--- config.mk ---
export PLATFORM = asap7
export DESIGN_NAME = load_store_request_flat
export DESIGN_NICKNAME = d
export VERILOG_FILES = /design/src/rtl/load_store_request_pkg.sv /design/src/rtl/load_store_request_if.sv /design/src/rtl/load_store_request_byte_lane_align.sv /design/src/rtl/load_store_request.sv /design/src/flat_wrapper.sv
export SDC_FILE = /design/constraint.sdc
export NUM_CORES = 1
export LEC_CHECK = 0
export ABC_AREA = 1
export BUFFER_PORTS_ARGS = -buffer_cell BUFx2_ASAP7_75t_R
export CORE_MARGIN = 1
export CORE_UTILIZATION = 50
export CORNER = TC
export DETAILED_ROUTE_END_ITERATION = 10
export PLACE_DENSITY_LB_ADDON = 0.2
export SLEW_MARGIN = 5
export SYNTH_ARGS = -nofsm -noshare
export SYNTH_HDL_FRONTEND = slang
export SYNTH_SLANG_ARGS = --single-unit
--- constraint.sdc ---
# times in ps, capacitances in fF
create_clock -name clk -period 335 [get_ports clk]
set_input_delay 83.75 -clock clk [delete_from_list [all_inputs] [get_ports clk]]
set_output_delay 83.75 -clock clk [all_outputs]
set_load 2 [all_outputs]
--- src/rtl/load_store_request_pkg.sv ---
// rtl/load_store_request_pkg.sv - shared FSM encoding, funct3 widths and lane-mask helpers for the load/store path
package load_store_request_pkg;

  typedef enum logic [1:0] {
    ST_IDLE    = 2'd0,
    ST_ACCESS  = 2'd1,
    ST_RESPOND = 2'd2
  } state_e;

  localparam logic [2:0] F3_BYTE   = 3'b000;
  localparam logic [2:0] F3_HALF   = 3'b001;
  localparam logic [2:0] F3_WORD   = 3'b010;
  localparam logic [2:0] F3_BYTE_U = 3'b100;
  localparam logic [2:0] F3_HALF_U = 3'b101;

  localparam int LANE_W = 4;

  // Lane mask for an access starting at lane 0; the low two funct3 bits carry the width
  function automatic logic [LANE_W-1:0] base_mask(input logic [2:0] funct3);
    case (funct3[1:0])
      2'b00:   base_mask = 4'b0001;
      2'b01:   base_mask = 4'b0011;
      2'b10:   base_mask = 4'b1111;
      default: base_mask = 4'b0000;
    endcase
  endfunction

endpackage

--- src/rtl/load_store_request_if.sv ---
// rtl/load_store_request_if.sv - execute-stage request and data memory bus signals
interface load_store_request_if;

  logic        requestValid;
  logic        requestLoad;
  logic        requestStore;
  logic [2:0]  funct3;
  logic [31:0] address;
  logic [31:0] storeData;
  logic        stallPipe;
  logic        loadDataValid;
  logic [31:0] loadData;
  logic        addressMisaligned;
  logic        accessFault;
  logic        memoryEnable;
  logic        memoryWriteEnable;
  logic [31:0] memoryAddress;
  logic [3:0]  memoryByteSelect;
  logic [31:0] memoryWriteData;
  logic        memoryBusy;
  logic [31:0] memoryDataRead;

  // Request unit side: it masters the data memory bus
  modport master (
    input  requestValid, requestLoad, requestStore, funct3, address, storeData,
    input  memoryBusy, memoryDataRead,
    output stallPipe, loadDataValid, loadData, addressMisaligned, accessFault,
    output memoryEnable, memoryWriteEnable, memoryAddress, memoryByteSelect, memoryWriteData
  );

  // Pipeline and memory side
  modport slave (
    output requestValid, requestLoad, requestStore, funct3, address, storeData,
    output memoryBusy, memoryDataRead,
    input  stallPipe, loadDataValid, loadData, addressMisaligned, accessFault,
    input  memoryEnable, memoryWriteEnable, memoryAddress, memoryByteSelect, memoryWriteData
  );

endinterface

--- src/rtl/load_store_request_byte_lane_align.sv ---
// rtl/load_store_request_byte_lane_align.sv - byte-lane mask, store data replication and misalignment check
module load_store_request_byte_lane_align
  import load_store_request_pkg::*;
(
  input  logic [2:0]        funct3,
  input  logic [1:0]        addr_lo,
  input  logic [31:0]       store_data,
  input  logic              is_load,
  input  logic              is_store,
  output logic [LANE_W-1:0] lane_mask,
  output logic [31:0]       write_data,
  output logic              misaligned
);

  logic [6:0] mask_wide;
  logic       funct3_bad;

  // Shift the base mask into position; any lane spilling past bit 3 crosses the word
  always_comb begin
    mask_wide  = {3'b000, base_mask(funct3)} << addr_lo;
    lane_mask  = mask_wide[3:0];
    funct3_bad = (funct3 == 3'b011) || (funct3 == 3'b110) || (funct3 == 3'b111) ||
                 (is_store && funct3[2]);
    misaligned = (is_load ^ is_store) && ((|mask_wide[6:4]) || funct3_bad);
    case (funct3[1:0])
      2'b00:   write_data = {4{store_data[7:0]}};
      2'b01:   write_data = {2{store_data[15:0]}};
      default: write_data = store_data;
    endcase
  end

endmodule

--- src/rtl/load_store_request.sv ---
// rtl/load_store_request.sv - single-outstanding load/store request FSM on the data memory bus
module load_store_request
  import load_store_request_pkg::*;
#(
  parameter int unsigned TIMEOUT_CYCLES = 255
) (
  input logic                   clk,
  input logic                   rst,
  load_store_request_if.master  bus
);

  localparam logic [7:0] TIMEOUT_LIMIT = 8'(TIMEOUT_CYCLES);

  state_e              state_q, state_d;
  logic [29:0]         addr_q, addr_d;
  logic [LANE_W-1:0]   mask_q, mask_d;
  logic                write_q, write_d;
  logic [31:0]         wdata_q, wdata_d;
  logic [7:0]          wait_q, wait_d;
  logic                fault_q, fault_d;
  logic [31:0]         load_data_q, load_data_d;

  logic [LANE_W-1:0]   align_mask;
  logic [31:0]         align_data;
  logic                align_misaligned;
  logic                in_idle;
  logic                accept_ok;
  logic                reject;

  load_store_request_byte_lane_align u_byte_lane_align (
    .funct3     (bus.funct3),
    .addr_lo    (bus.address[1:0]),
    .store_data (bus.storeData),
    .is_load    (bus.requestValid & bus.requestLoad),
    .is_store   (bus.requestValid & bus.requestStore),
    .lane_mask  (align_mask),
    .write_data (align_data),
    .misaligned (align_misaligned)
  );

  // Classify the presented request; only IDLE looks at the request inputs
  always_comb begin
    in_idle   = (state_q == ST_IDLE);
    accept_ok = in_idle && bus.requestValid && (bus.requestLoad ^ bus.requestStore) &&
                !align_misaligned;
    reject    = in_idle && align_misaligned;
  end

  // State and access registers, cleared asynchronously
  always_ff @(posedge clk or negedge rst) begin
    if (!rst) begin
      state_q     <= ST_IDLE;
      addr_q      <= '0;
      mask_q      <= '0;
      write_q     <= 1'b0;
      wdata_q     <= '0;
      wait_q      <= '0;
      fault_q     <= 1'b0;
      load_data_q <= '0;
    end else begin
      state_q     <= state_d;
      addr_q      <= addr_d;
      mask_q      <= mask_d;
      write_q     <= write_d;
      wdata_q     <= wdata_d;
      wait_q      <= wait_d;
      fault_q     <= fault_d;
      load_data_q <= load_data_d;
    end
  end

  // Next state: completion wins over timeout when busy drops on the limit cycle
  always_comb begin
    state_d = state_q;
    case (state_q)
      ST_IDLE:    if (accept_ok) state_d = ST_ACCESS;
      ST_ACCESS:  if (!bus.memoryBusy || (wait_q == TIMEOUT_LIMIT)) state_d = ST_RESPOND;
      ST_RESPOND: state_d = ST_IDLE;
      default:    state_d = ST_IDLE;
    endcase
  end

  // Access datapath: latch the request on accept, count busy cycles, capture read data
  always_comb begin
    addr_d      = addr_q;
    mask_d      = mask_q;
    write_d     = write_q;
    wdata_d     = wdata_q;
    wait_d      = wait_q;
    fault_d     = fault_q;
    load_data_d = load_data_q;
    case (state_q)
      ST_IDLE: begin
        if (accept_ok) begin
          addr_d  = bus.address[31:2];
          mask_d  = align_mask;
          write_d = bus.requestStore;
          wdata_d = align_data;
          wait_d  = '0;
          fault_d = 1'b0;
        end
      end
      ST_ACCESS: begin
        if (!bus.memoryBusy) begin
          if (!write_q) load_data_d = bus.memoryDataRead;
        end else if (wait_q == TIMEOUT_LIMIT) begin
          fault_d = 1'b1;
        end else begin
          wait_d = wait_q + 8'd1;
        end
      end
      default: ;
    endcase
  end

  // Outputs: bus driven only in ACCESS, everything held low while reset is asserted
  always_comb begin
    bus.stallPipe         = 1'b0;
    bus.loadDataValid     = 1'b0;
    bus.loadData          = '0;
    bus.addressMisaligned = 1'b0;
    bus.accessFault       = 1'b0;
    bus.memoryEnable      = 1'b0;
    bus.memoryWriteEnable = 1'b0;
    bus.memoryAddress     = '0;
    bus.memoryByteSelect  = '0;
    bus.memoryWriteData   = '0;
    if (rst) begin
      bus.stallPipe         = accept_ok || (state_q == ST_ACCESS);
      bus.addressMisaligned = reject;
      bus.loadData          = load_data_q;
      bus.loadDataValid     = (state_q == ST_RESPOND) && !fault_q && !write_q;
      bus.accessFault       = (state_q == ST_RESPOND) && fault_q;
      if (state_q == ST_ACCESS) begin
        bus.memoryEnable      = 1'b1;
        bus.memoryWriteEnable = write_q;
        bus.memoryAddress     = {addr_q, 2'b00};
        bus.memoryByteSelect  = mask_q;
        bus.memoryWriteData   = wdata_q;
      end
    end
  end

endmodule

--- src/flat_wrapper.sv ---
// flat-port wrapper written by rule: the top's interface ports become plain ports
module load_store_request_flat import load_store_request_pkg::*;
#(
  parameter int unsigned TIMEOUT_CYCLES = 255
)
  (clk, rst, bus_requestValid, bus_requestLoad, bus_requestStore, bus_funct3, bus_address, bus_storeData, bus_memoryBusy, bus_memoryDataRead, bus_stallPipe, bus_loadDataValid, bus_loadData, bus_addressMisaligned, bus_accessFault, bus_memoryEnable, bus_memoryWriteEnable, bus_memoryAddress, bus_memoryByteSelect, bus_memoryWriteData);
  load_store_request_if bus_i ();
  input logic clk;
  input logic rst;
  input wire logic [$bits(bus_i.requestValid)-1:0] bus_requestValid;
  input wire logic [$bits(bus_i.requestLoad)-1:0] bus_requestLoad;
  input wire logic [$bits(bus_i.requestStore)-1:0] bus_requestStore;
  input wire logic [$bits(bus_i.funct3)-1:0] bus_funct3;
  input wire logic [$bits(bus_i.address)-1:0] bus_address;
  input wire logic [$bits(bus_i.storeData)-1:0] bus_storeData;
  input wire logic [$bits(bus_i.memoryBusy)-1:0] bus_memoryBusy;
  input wire logic [$bits(bus_i.memoryDataRead)-1:0] bus_memoryDataRead;
  output wire logic [$bits(bus_i.stallPipe)-1:0] bus_stallPipe;
  output wire logic [$bits(bus_i.loadDataValid)-1:0] bus_loadDataValid;
  output wire logic [$bits(bus_i.loadData)-1:0] bus_loadData;
  output wire logic [$bits(bus_i.addressMisaligned)-1:0] bus_addressMisaligned;
  output wire logic [$bits(bus_i.accessFault)-1:0] bus_accessFault;
  output wire logic [$bits(bus_i.memoryEnable)-1:0] bus_memoryEnable;
  output wire logic [$bits(bus_i.memoryWriteEnable)-1:0] bus_memoryWriteEnable;
  output wire logic [$bits(bus_i.memoryAddress)-1:0] bus_memoryAddress;
  output wire logic [$bits(bus_i.memoryByteSelect)-1:0] bus_memoryByteSelect;
  output wire logic [$bits(bus_i.memoryWriteData)-1:0] bus_memoryWriteData;
  assign bus_i.requestValid = bus_requestValid;
  assign bus_i.requestLoad = bus_requestLoad;
  assign bus_i.requestStore = bus_requestStore;
  assign bus_i.funct3 = bus_funct3;
  assign bus_i.address = bus_address;
  assign bus_i.storeData = bus_storeData;
  assign bus_i.memoryBusy = bus_memoryBusy;
  assign bus_i.memoryDataRead = bus_memoryDataRead;
  assign bus_stallPipe = bus_i.stallPipe;
  assign bus_loadDataValid = bus_i.loadDataValid;
  assign bus_loadData = bus_i.loadData;
  assign bus_addressMisaligned = bus_i.addressMisaligned;
  assign bus_accessFault = bus_i.accessFault;
  assign bus_memoryEnable = bus_i.memoryEnable;
  assign bus_memoryWriteEnable = bus_i.memoryWriteEnable;
  assign bus_memoryAddress = bus_i.memoryAddress;
  assign bus_memoryByteSelect = bus_i.memoryByteSelect;
  assign bus_memoryWriteData = bus_i.memoryWriteData;
  load_store_request #(.TIMEOUT_CYCLES(TIMEOUT_CYCLES)) u_core (.clk(clk), .rst(rst), .bus(bus_i));
endmodule
== Word level (Yosys, flattened, before mapping) ==
Cells that the tools add are included.

* Add/sub/neg operators: 1
* Multiply operators: 0
* Div/mod/pow operators: 0
* Magnitude comparators: 0
* Equality and inequality tests: 13
* Shift-type cells: 1
* Muxes and demuxes: 28
* Bitwise gates (word level): 6
* Reduce and logical (&&, ||, !) cells: 28

{| class="wikitable"
|+ Operator list
! kind !! number
|-
| $mux 32 || 5
|-
| $pmux 32 s2 || 1
|-
| $mux 8 || 3
|-
| $pmux 8 s2 || 1
|-
| $pmux 4 s3 || 1
|-
| $mux 1 || 11
|-
| $logic_and 1x1->1 || 9
|-
| $add 8x1->8 const B || 1
|-
| $eq 8x8->1 const B || 1
|-
| $mux 4 || 2
|-
| $reduce_and 4->1 || 2
|-
| $shl 4x2->7 || 1
|-
| $eq 3x3->1 const B || 2
|-
| $logic_or 1x1->1 || 6
|-
| $ne 2x2->1 const B || 3
|-
| $eq 2x1->1 const B || 2
|-
| $eq 2x2->1 const B || 2
|-
| $logic_not 1->1 || 4
|-
| $logic_not 2->1 || 2
|-
| $mux 2 || 2
|-
| $ne 2x1->1 const B || 2
|-
| $pmux 2 s2 || 1
|-
| $reduce_and 2->1 || 2
|-
| $eq 3x2->1 const B || 1
|-
| 7 further kinds || 10
|}

* Register bits: 110
* Bits in latches: 0
* RAM bits: 0
* ROM bits: 0
* Input port bits: 105
* Logic and storage cells: 85
* Memories kept: 0

== Logic depth before layout (Yosys ltp) ==
Gate-level depths: netlist (run 1).

* Depth after elaboration: 10
* Mapped depth: 8

== By module ==
A second synthesis (run 1) with hierarchy kept.

* Cells, all modules: 690
* Area, all modules: 92.116 sq um

{| class="wikitable"
|+ By module, submodules not included
! module !! times used !! cells an instance !! area each (sq um) !! sequential area each (sq um)
|-
| load_store_request || 1 || 600 || 83.645 || 41.699
|-
| load_store_request_byte_lane_align || 1 || 90 || 8.471 || 0.000
|}

== Least setup slack after synthesis (run 1) ==
Ideal clock, no wire load.

* Path kind: input to output
* From: input port bus_funct3[0]
* To: output port bus_stallPipe
* Data arrival time: 242.6 ps
* Data required time: 251.2 ps
* Setup slack: 8.7 ps
* Stages on the path: 7
* Path buffers: 2
* Path through: INVx2 > NAND2x2 > AOI21x1 > NOR3x1 > BUFx6f > BUFx4f > AO21x1

* Cells in the longest elaborated chain, start to end: 10
* Elaborated cells on any way between the ends: 18

{| class="wikitable"
|+ RTL lines
! element !! RTL line !! source
|-
| start, declared || flat_wrapper.sv:13 || <nowiki>input wire logic [$bits(bus_i.funct3)-1:0] bus_funct3;</nowiki>
|-
| $eq 2x2->1 (tied with other cells) || load_store_request_pkg.sv:20 || <nowiki>case (funct3[1:0])</nowiki>
|-
| $pmux 4 s3 or $logic_or 1x1->1 (tied branches) || load_store_request_pkg.sv:20, load_store_request_byte_lane_align.sv:22 ||
|-
| $shl 4x2->7 or $logic_or 1x1->1 (tied branches) || load_store_request_byte_lane_align.sv:20, load_store_request_byte_lane_align.sv:22 ||
|-
| $reduce_or 3->1 or $logic_or 1x1->1 (tied branches) || load_store_request_byte_lane_align.sv:24, load_store_request_byte_lane_align.sv:22 ||
|-
| $logic_or 1x1->1 * || load_store_request_byte_lane_align.sv:24 || <nowiki>misaligned = (is_load ^ is_store) && ((|mask_wide[6:4]) || funct3_bad);</nowiki>
|-
| $logic_and 1x1->1 * || load_store_request_byte_lane_align.sv:24 ||
|-
| $logic_not 1->1 * || load_store_request.sv:45 || <nowiki>!align_misaligned;</nowiki>
|-
| $logic_and 1x1->1 * || load_store_request.sv:44 || <nowiki>accept_ok = in_idle && bus.requestValid && (bus.requestLoad ^ bus.requestStore) &&</nowiki>
|-
| $logic_or 1x1->1 * || load_store_request.sv:129 || <nowiki>bus.stallPipe = accept_ok || (state_q == ST_ACCESS);</nowiki>
|-
| $mux 1 * || load_store_request.sv:128 || <nowiki>if (rst) begin</nowiki>
|-
| end, declared || flat_wrapper.sv:18 || <nowiki>output wire logic [$bits(bus_i.stallPipe)-1:0] bus_stallPipe;</nowiki>
|}

Every way passes the cells marked *; elsewhere a longest branch is shown, timed or not.

== Worst setup path after layout (run 1) ==
* From: register u_core.state_q[0]
* To: output port bus_memoryAddress[6]

* Cells in the longest elaborated chain, start to end: 3

{| class="wikitable"
|+ RTL lines
! element !! RTL line !! source
|-
| start, declared || load_store_request.sv:14 || <nowiki>state_e state_q, state_d;</nowiki>
|-
| start signal, assigned || load_store_request.sv:61 || <nowiki>state_q <= state_d;</nowiki>
|-
| $eq 2x1->1 || load_store_request.sv:134 || <nowiki>if (state_q == ST_ACCESS) begin</nowiki>
|-
| $mux 32 || load_store_request.sv:134 ||
|-
| $mux 32 || load_store_request.sv:128 ||
|-
| end, declared || flat_wrapper.sv:25 || <nowiki>output wire logic [$bits(bus_i.memoryAddress)-1:0] bus_memoryAddress;</nowiki>
|}

Every way passes these cells.

==> results.json, run 1 <==
{
  "yosys.area.top_type": "DFFASRHQNx1",
  "numCtsBuffers": 9,
  "required_ps": 251,
  "finalNonFillerCells": 1090,
  "p_leak_uw": 0.0922,
  "layout-drive-gt1-share_pct": 30.4,
  "layout-area-overhead-vs-synth_pct": 30.5,
  "root_buffer": "BUFx4",
  "hold_viol": 0,
  "layout_common_cells": "BUFx2, DFFASRHQNx1, TIEHIx1",
  "placed_area_um2": 112,
  "n_antenna_cell": 0,
  "drt_iter0_drc": 174,
  "drc": 0,
  "endpoint_kind": "output port",
  "yosysSeqAreaShare_pct": 46.0,
  "num-nets-final": 1092,
  "first_global_vias": 6242,
  "cts.clk_slew.worst_paths_ps": 30,
  "wl_per_cell_um": 1.78,
  "hpwl_um": 1470,
  "cts-hold-fix-buffers": 0,
  "crit_chain": "BUFx3 -> NOR2x2 -> BUFx6f -> BUFx12f -> AND3x1 -> BUFx3",
  "maxSlewViolCount": 0,
  "drt-vias-per-instance": 6.26,
  "initial_core_util_pct": 51.1,
  "finalWeightedCongestion": 0.550,
  "critical_path_arrival_ps": 270,
  "yosysUniqueCellTypes": 26,
  "ant_nets": 0,
  "path_max_fanout": 12,
  "worst_skew_pair.late_latency_ps": 67,
  "cts_tree": "done",
  "cp_slowest_cell": "DFFASRHQNx1",
  "setup_violations": 69,
  "clk_path_buf_depth": 2,
  "wl_um": 1940,
  "postSynthCellCount": 658,
  "max_cap_viol_count": 0,
  "period_minus_slack_ps": 354,
  "die_h_um": 15.5,
  "max_stage_delay_ps": 66,
  "crit_type": "flip-flop to output port",
  "violations": "setup timing",
  "finalSetupTns_ps": -808,
  "syn-mean-instance-area_um2": 0.138,
  "grt_util_all_layers_pct": 9.74,
  "dr.pass1.iters": 3,
  "crit_top_cell": "BUFx3",
  "coreArea_um2": 177,
  "portBuffers": 208,
  "vias": 6828,
  "layout_commonest_cell": "BUFx2",
  "rows": 49,
  "crit_start": "u_core.state_q[0]",
  "ys_ff_latch": 110,
  "period_share_pct": 106,
  "yosys.area.top_type_share_pct": 46.0,
  "finish.instance_area_um2": 118,
  "max_slew_margin_pct": 58.0,
  "worst_slack_ps": -18.6,
  "clock_sinks": 110,
  "finClkSkew_ps": 5.09,
  "cpLargestDelayFamily": "buffers and inverters",
  "synth_area_um2": 90.6,
  "status": "complete, but fails checks",
  "place_inst": 1056,
  "yosysWarnings": 1,
  "grt_pass1_wl_um": 3080,
  "ir_drop_v": 0.00513,
  "min_path_type": "input pin to async pin",
  "cp-start-kind": "flip-flop",
  "grt.overflow.total": 0,
  "synthTopCellsByArea": "DFFASRHQNx1, OAI21x1, AND3x1",
  "fmax_mhz": 2830,
  "io_pins": 211,
  "die_area_um2": 239,
  "rsz0062_at_grt": "true",
  "power_density_nw_per_um2": 11900,
  "die_x_um": 15.5,
  "worst-path-buf-inv": 4,
  "grt_max_degree": 69,
  "r2r-start": "u_core.state_q[0]",
  "htree_levels": 3,
  "worst_pin_slew_ps": 134
}
layout make-up:
type | count | area, µm²
Clock inverter | 4 | 0.627
Inverter | 85 | 3.79
Tie cell | 112 | 4.90
Sequential cell | 110 | 41.7
Fill cell | 987 | 59.0
Timing Repair Buffer | 256 | 22.7
Tap cell | 98 | 2.86
Clock buffer | 12 | 1.50
Multi-Input combinational cell | 413 | 40.2
cells in the mapped netlist:
cell type	n
AND3x1	78
AND5x1	1
NOR2x1	74
TIEHIx1	1
NAND2x2	2
TIELOx1	1
INVx2	3
AO21x1	47
AO22x1	12
AND2x2	17
OAI21x1	96
BUFx6f	1
OA211x2	2
NOR3x1	1
AND4x1	1
XOR2x2	1
OA21x2	2
BUFx4f	7
NAND2x1	73
DFFASRHQNx1	110
BUFx12f	5
NAND3x1	2
BUFx2	27
BUFx3	8
INVx1	82
AOI21x1	4
state kept, by name (all words and copies together), names as in the netlist:
name / cells
u_core.write_q: 1
u_core.fault_q: 1
u_core.wait_q: 8
u_core.wdata_q: 32
u_core.addr_q: 30
u_core.state_q: 2
u_core.mask_q: 4
u_core.load_data_q: 32
layer usage:
layer,vias up,wire (µm),GRT usage (%)
M2,3615,754,23.9
M5,0,109,4.07
M7,-,0,0
M3,449,847,17.0
M6,0,0,0
M1,2651,-,-
M4,113,228,3.51
metrics by stage:
stage                     util, %  setup slack (ps)  total power [µW]  hold WS [ps]
final                        66.7             -18.6              1410          17.1
after CTS                    65.1             -22.0              1390          13.7
after floorplan                 -              8.67              1050          54.7
after global routing         66.7             -29.0              1460          12.2
after detailed placement     63.4              13.5              1170          56.5
after global placement       63.4              18.2              1160          56.3
report_power, final:
| part | internal (µW) | switching (µW) |
|---|---|---|
| Clock | 91.6 | 134 |
| Combinational | 241 | 228 |
| Sequential | 579 | 131 |
what timing repair did:
| item | in CTS | in global routing |
|---|---|---|
| setup endpoints to repair | 69 | 69 |
| pin swaps | 4 | 3 |
| gates cloned | 2 | 5 |
| setup buffers | 5 | 6 |
| gates resized for setup | 11 | 77 |
cells by family after synthesis:
logic type,Yosys count,share of synthesized area (%)
xor+xnor,1,0.177
compound gates,163,19.6
other cells,2,0.0966
buf+inv,133,9.61
flops,110,46.0
simple gates,249,24.5
worst reg2reg max path, stage delays in order, from the launching register on:
cell	delay [ps]
DFFASRHQNx1	66
BUFx3	25
NOR2x2	12
BUFx6f	24
BUFx6f	23
BUFx3	19
AND3x1	26
BUFx6f	40
NOR2x1	52
AO21x1	26
worst paths after layout:
| path | to | slack (ps) | depth (start not counted) |
|---|---|---|---|
| setup / recovery | bus_memoryAddress[6] | -19 | 6 |
| hold / removal | u_core.wait_q[1] | 17 | 1 |
| setup reg to reg | u_core.load_data_q[5] | 15 | 9 |
| hold reg to reg | u_core.wdata_q[17] | 55 | 1 |
| max in group asynchronous | u_core.load_data_q[5] | 196 | 3 |
| min in group clk | u_core.load_data_q[10] | 30 | 2 |
(Power assumes the default switching activity.)
==> run 2, diff against run 1 <==
Settings changed: CORE_ASPECT_RATIO set to 0.75, GPL_TIMING_DRIVEN set to 0.
==> run 2 against run 1 <==
Effect of this change: the flow still finishes with violations (setup timing); worst hold slack got worse by 2.3 ps; sequential share of layout area fell by 1.2 points; via count rose by 6.5%; cell count rose by 1.4%; wire length rose by 13%; worst setup slack got worse by 12 ps; utilization rose by 3.0 points; global-route usage rose by 1.2 points; first-iteration DRC count rose by 9.2%; critical path type unchanged; largest power group unchanged; highest routed layer unchanged.
==> results.json, run 2 (synthesis results as in run 1) <==
{
  "io_pins": 211,
  "grt_util_all_layers_pct": 10.9,
  "clk_path_buf_depth": 2,
  "drt_iter0_drc": 190,
  "max_stage_delay_ps": 67,
  "dr.pass1.iters": 3,
  "die_x_um": 17.5,
  "crit_top_cell": "BUFx3",
  "numCtsBuffers": 9,
  "status": "complete, but fails checks",
  "post-route-util_pct": 69.7,
  "period_minus_slack_ps": 366,
  "crit_chain": "BUFx3 -> NOR2x2 -> BUFx4f -> BUFx12f -> AND3x1 -> BUFx3",
  "required_ps": 251,
  "seqPwrFrac_pct": 50.0,
  "fill_cells": 980,
  "die_area_um2": 240,
  "path_max_fanout": 5,
  "grt_pass1_wl_um": 3300,
  "wl_m4_um": 307,
  "p_comb_share_pct": 35.4,
  "ir_drop_v": 0.00794,
  "max_slew_margin_pct": 72.7,
  "wl_m3_um": 993,
  "layout-area-overhead-vs-synth_pct": 35.2,
  "num-nets-final": 1121,
  "p_leak_uw": 0.103,
  "route.layer.m2.wl_um": 774,
  "max_cap_viol_count": 0,
  "finish.instance_area_um2": 123,
  "finalWeightedCongestion": 0.562,
  "reg_top3": "u_core.load_data_q: 32 flops, u_core.wdata_q: 32 flops, u_core.addr_q: 30 flops",
  "setup_violations": 101,
  "wl_um": 2190,
  "layout-drive-gt1-share_pct": 32.4,
  "hold_ws_ps": 14.8,
  "rsz0062_at_grt": "true",
  "violations": "setup timing",
  "crit_type": "flip-flop to output port",
  "cp-start-kind": "flip-flop",
  "critical_path_arrival_ps": 282,
  "root_buffer": "BUFx4",
  "initial_core_util_pct": 51.6,
  "grt.overflow.total": 0,
  "maxSlewViolCount": 0,
  "period_share_pct": 109,
  "placed_area_um2": 114,
  "ant_nets": 0,
  "n_antenna_cell": 0,
  "rows": 42,
  "grt_max_degree": 52,
  "hold_viol": 0,
  "endpoint_kind": "output port",
  "drt-vias-per-instance": 6.58,
  "drc": 0,
  "hpwl_um": 1680,
  "vias": 7274,
  "worst_slack_ps": -31.0,
  "worst_pin_slew_ps": 87.3,
  "cp_slowest_cell": "DFFASRHQNx1",
  "first_global_vias": 6613,
  "finalSetupTns_ps": -2329,
  "die_h_um": 13.7,
  "p_int_uw": 905,
  "cts_tree": "done",
  "fmax_mhz": 2730,
  "portBuffers": 208,
  "coreArea_um2": 176,
  "layout_commonest_cell": "BUFx2",
  "layout_common_cells": "BUFx2, DFFASRHQNx1, TIEHIx1",
  "power_density_nw_per_um2": 11600,
  "clock_sinks": 110,
  "wl_per_cell_um": 1.99,
  "finClkSkew_ps": 5.42,
  "htree_levels": 3,
  "power.switching_uw": 512,
  "min_path_type": "input pin to async pin",
  "worst_skew_pair.late_latency_ps": 70,
  "power.share.clock_pct": 14.6,
  "switching_share_pct": 36.1,
  "cts.clk_slew.worst_paths_ps": 35
}
-- run 2: cell count changes in the layout (fill, tap and decap cells not counted), moves of 2 or more --
cell,delta
INVx8,+2
BUFx12f,+13
BUFx16f,+2
BUFx4f,+7
BUFx10,-3
INVx5,+2
BUFx6f,-7
BUFx2,+16
-- run 2: power by group through the flow --
| stage | Combinational, µW | Clock (µW) | Sequential (µW) |
|---|---|---|---|
| final | 501 | 207 | 709 |
| after global routing | 527 | 219 | 720 |
| after CTS | 490 | 208 | 709 |
| after detailed placement | 454 | 0 | 722 |
| after global placement | 446 | 0 | 720 |
| after floorplan | 339 | 0 | 707 |
-- run 2: path summary, 6_finish.rpt --
check / slack (ps) / cells past startpoint / startpoint / to
max: -31 / 6 / u_core.state_q[0] / bus_memoryAddress[27]
min: 15 / 2 / rst / u_core.addr_q[4]
max reg2reg: 13 / 10 / u_core.state_q[1] / u_core.addr_q[17]
min reg2reg: 54 / 1 / u_core.wdata_q[13] / u_core.wdata_q[13]
max in group asynchronous: 248 / 3 / rst / u_core.load_data_q[15]
min in group clk: 27 / 3 / bus_address[31] / u_core.addr_q[29]
-- run 2: cell type report --
type                            instances  area, µm²  share of cell area [%]
Clock inverter                          6      0.671                   0.547
Tap cell                               84       2.45                    2.00
Inverter                               85       3.88                    3.17
Tie cell                              112       4.90                    4.00
Clock buffer                           10      0.991                   0.809
Multi-Input combinational cell        413       40.2                    32.8
Sequential cell                       110       41.7                    34.0
Buffer                                 45       6.49                    5.30
Timing Repair Buffer                  240       21.3                    17.4
-- run 2: timing repair --
item / in CTS / in global routing
endpoints found under the hold margin: 2 / 12
setup buffers: 11 / 6
resized for setup: 117 / 32
cloned: 7 / 3
setup endpoints to repair: 104 / 102
pin swaps: 3 / 4
hold buffers: 2 / 2
-- run 2: through the flow --
step | worst slack (ps) | std cells | total power (µW)
floorplan | 8.67 | 768 | 1050
global placement | -273 | 1060 | 1170
detailed placement | -152 | 1062 | 1180
CTS | -32.0 | 1096 | 1410
global route | -41.5 | 1105 | 1470
finish | -31.0 | 1105 | 1420
-- run 2: routing by layer --
| metal | vias to the layer above | track usage, % | share of wire (%) |
|---|---|---|---|
| M4 | 142 | 4.37 | 14 |
| M5 | 0 | 3.53 | 5.5 |
| M2 | 3833 | 25.8 | 35 |
| M7 | - | 0 | 0 |
| M3 | 590 | 20.4 | 45 |
| M1 | 2709 | - | - |
| M6 | 0 | 0 | 0 |
-- run 2: critical path, delay by kind of cell (launching register included) --
kind | cells | cell delay (ps)
flops | 1 | 67
simple gates | 2 | 46
buf+inv | 4 | 96
==> run 3, diff against run 2 <==
Settings changed: REMOVE_ABC_BUFFERS set to 1.
==> run 3 against run 2 <==
Effect of this change: critical endpoint is now bus_memoryAddress[17]; worst hold slack got worse by 3.4 ps; utilization up 1.6 points; combinational power increased by 3%; first-iteration DRC count rose by 18%; power increased by 0.38%; via count is 2.5% lower; the flow still finishes with violations (setup timing).
==> results.json, run 3 (synthesis results as in run 1) <==
{
  "max_stage_delay_ps": 74,
  "die_area_um2": 240,
  "worst_skew_pair.late_latency_ps": 68,
  "vias": 7089,
  "power_density_nw_per_um2": 11300,
  "required_ps": 251,
  "n_antenna_cell": 0,
  "finalWeightedCongestion": 0.545,
  "htree_levels": 3,
  "maxSlewViolCount": 0,
  "initial_core_util_pct": 51.6,
  "reg_top3": "u_core.load_data_q: 32 flops, u_core.wdata_q: 32 flops, u_core.addr_q: 30 flops",
  "wl_per_cell_um": 1.96,
  "max_cap_viol_count": 0,
  "grt_util_all_layers_pct": 10.4,
  "cp-start-kind": "flip-flop",
  "clk_path_buf_depth": 2,
  "portBuffers": 208,
  "cts_tree": "done",
  "finClkSkew_ps": 5.40,
  "cts.clk_slew.worst_paths_ps": 31,
  "period_share_pct": 117,
  "grt_pass1_wl_um": 3210,
  "min_path_type": "input pin to async pin",
  "grt_max_degree": 49,
  "clock_sinks": 110,
  "first_global_vias": 6405,
  "path_max_fanout": 5,
  "layout_common_cells": "BUFx2, DFFASRHQNx1, TIEHIx1",
  "fill_cells": 903,
  "max_slew_margin_pct": 68.1,
  "worst_slack_ps": -57.0,
  "p_leak_uw": 0.108,
  "grt.overflow.total": 0,
  "layout-area-overhead-vs-synth_pct": 38.3,
  "die_x_um": 17.5,
  "fmax_mhz": 2550,
  "drc": 0,
  "crit_type": "flip-flop to output port",
  "layout_commonest_cell": "BUFx2",
  "layout-drive-gt1-share_pct": 32.7,
  "ant_nets": 0,
  "numCtsBuffers": 9,
  "endpoint_kind": "output port",
  "worst_pin_slew_ps": 102,
  "status": "complete, but fails checks",
  "placed_area_um2": 113,
  "rows": 42,
  "dr.pass1.iters": 3,
  "worst-path-buf-inv": 7,
  "drt-vias-per-instance": 6.44,
  "coreArea_um2": 176,
  "period_minus_slack_ps": 392,
  "hold_viol": 0,
  "cp_slowest_cell": "DFFASRHQNx1",
  "place_inst": 1038,
  "pre_cts_slack_ps": -163,
  "root_buffer": "BUFx4",
  "wl_um": 2160,
  "setup_violations": 69,
  "hpwl_um": 1490,
  "critical_path_arrival_ps": 308,
  "die_h_um": 13.7,
  "crit_top_cell": "BUFx12f",
  "drt_iter0_drc": 225,
  "ir_drop_v": 0.00830,
  "cpLargestDelayFamily": "buffers and inverters",
  "violations": "setup timing",
  "io_pins": 211,
  "finish.instance_area_um2": 125,
  "rsz0062_at_grt": "true",
  "finalNonFillerCells": 1100,
  "num-nets-final": 1117,
  "crit_chain": "INVx2 -> NOR2x2 -> BUFx6f -> BUFx12f -> BUFx12f -> BUFx12f -> BUFx6f -> AND3x1 -> BUFx3"
}
==> run 3: power breakdown <==
group / internal, µW / switching (µW) / total (µW)
clock: 66.2 / 129 / 195
combinational: 276 / 240 / 517
sequential: 579 / 132 / 711
==> run 3: worst reg2reg max path: stages (launching register included) <==
cell         delay, ps
DFFASRHQNx1         74
INVx2               20
NOR2x2              14
BUFx3               29
AND3x4              30
BUFx6f              26
BUFx10              33
BUFx6f              27
BUFx10              32
NOR2x1              17
AO21x1              18
==> run 3: per-layer routing <==
| layer | wire length, µm | global-route usage, % | vias to the layer above |
|---|---|---|---|
| M6 | 0 | 0 | 0 |
| M7 | 0 | 0 | - |
| M3 | 980 | 18.9 | 482 |
| M2 | 772 | 24.4 | 3779 |
| M1 | - | - | 2699 |
| M4 | 273 | 4.40 | 127 |
| M5 | 132 | 3.97 | 2 |
==> run 3: timing repair <==
| item | in CTS | in global routing |
|---|---|---|
| resized for setup | 93 | 41 |
| setup buffers | 21 | 16 |
| hold endpoints to repair | 0 | 1 |
| hold buffers | 0 | 1 |
| cloned | 7 | 6 |
| pin swaps | 4 | 3 |
| endpoints found under the setup margin | 171 | 125 |
==> run 3: cell type report <==
class	instances	area, µm²	area share (%)
tie cells	112	4.90	3.91
clock buffers	10	1.09	0.873
inverters	85	4.02	3.21
repair buffers	281	30.0	23.9
multi-input cells	413	40.8	32.5
well taps	84	2.45	1.95
flip-flops and latches	110	41.7	33.3
clock inverters	5	0.423	0.337
==> run 3: final timing paths <==
check                                       start                endpoint  slack (ps)  cells after the start
max in group asynchronous                     rst  u_core.load_data_q[23]         195                      5
min in group clk           bus_memoryDataRead[30]  u_core.load_data_q[30]          31                      2
max                             u_core.state_q[1]   bus_memoryAddress[17]         -57                      9
min reg2reg                    u_core.wdata_q[26]      u_core.wdata_q[26]          54                      1
max reg2reg                     u_core.state_q[1]  u_core.load_data_q[16]          -1                     10
min                                           rst       u_core.addr_q[13]          11                      1
==> run 3: stage by stage <==
stage               util, %  power, µW  hold WS (ps)  setup TNS, ps
global placement       61.5       1170          55.9        -106512
finish                 71.3       1420          11.4          -3129
floorplan                 -       1050          54.8         -55096
detailed placement     64.5       1180          56.4         -14201
global route           71.3       1470          5.64          -3913
CTS                    68.9       1400          4.65          -2647
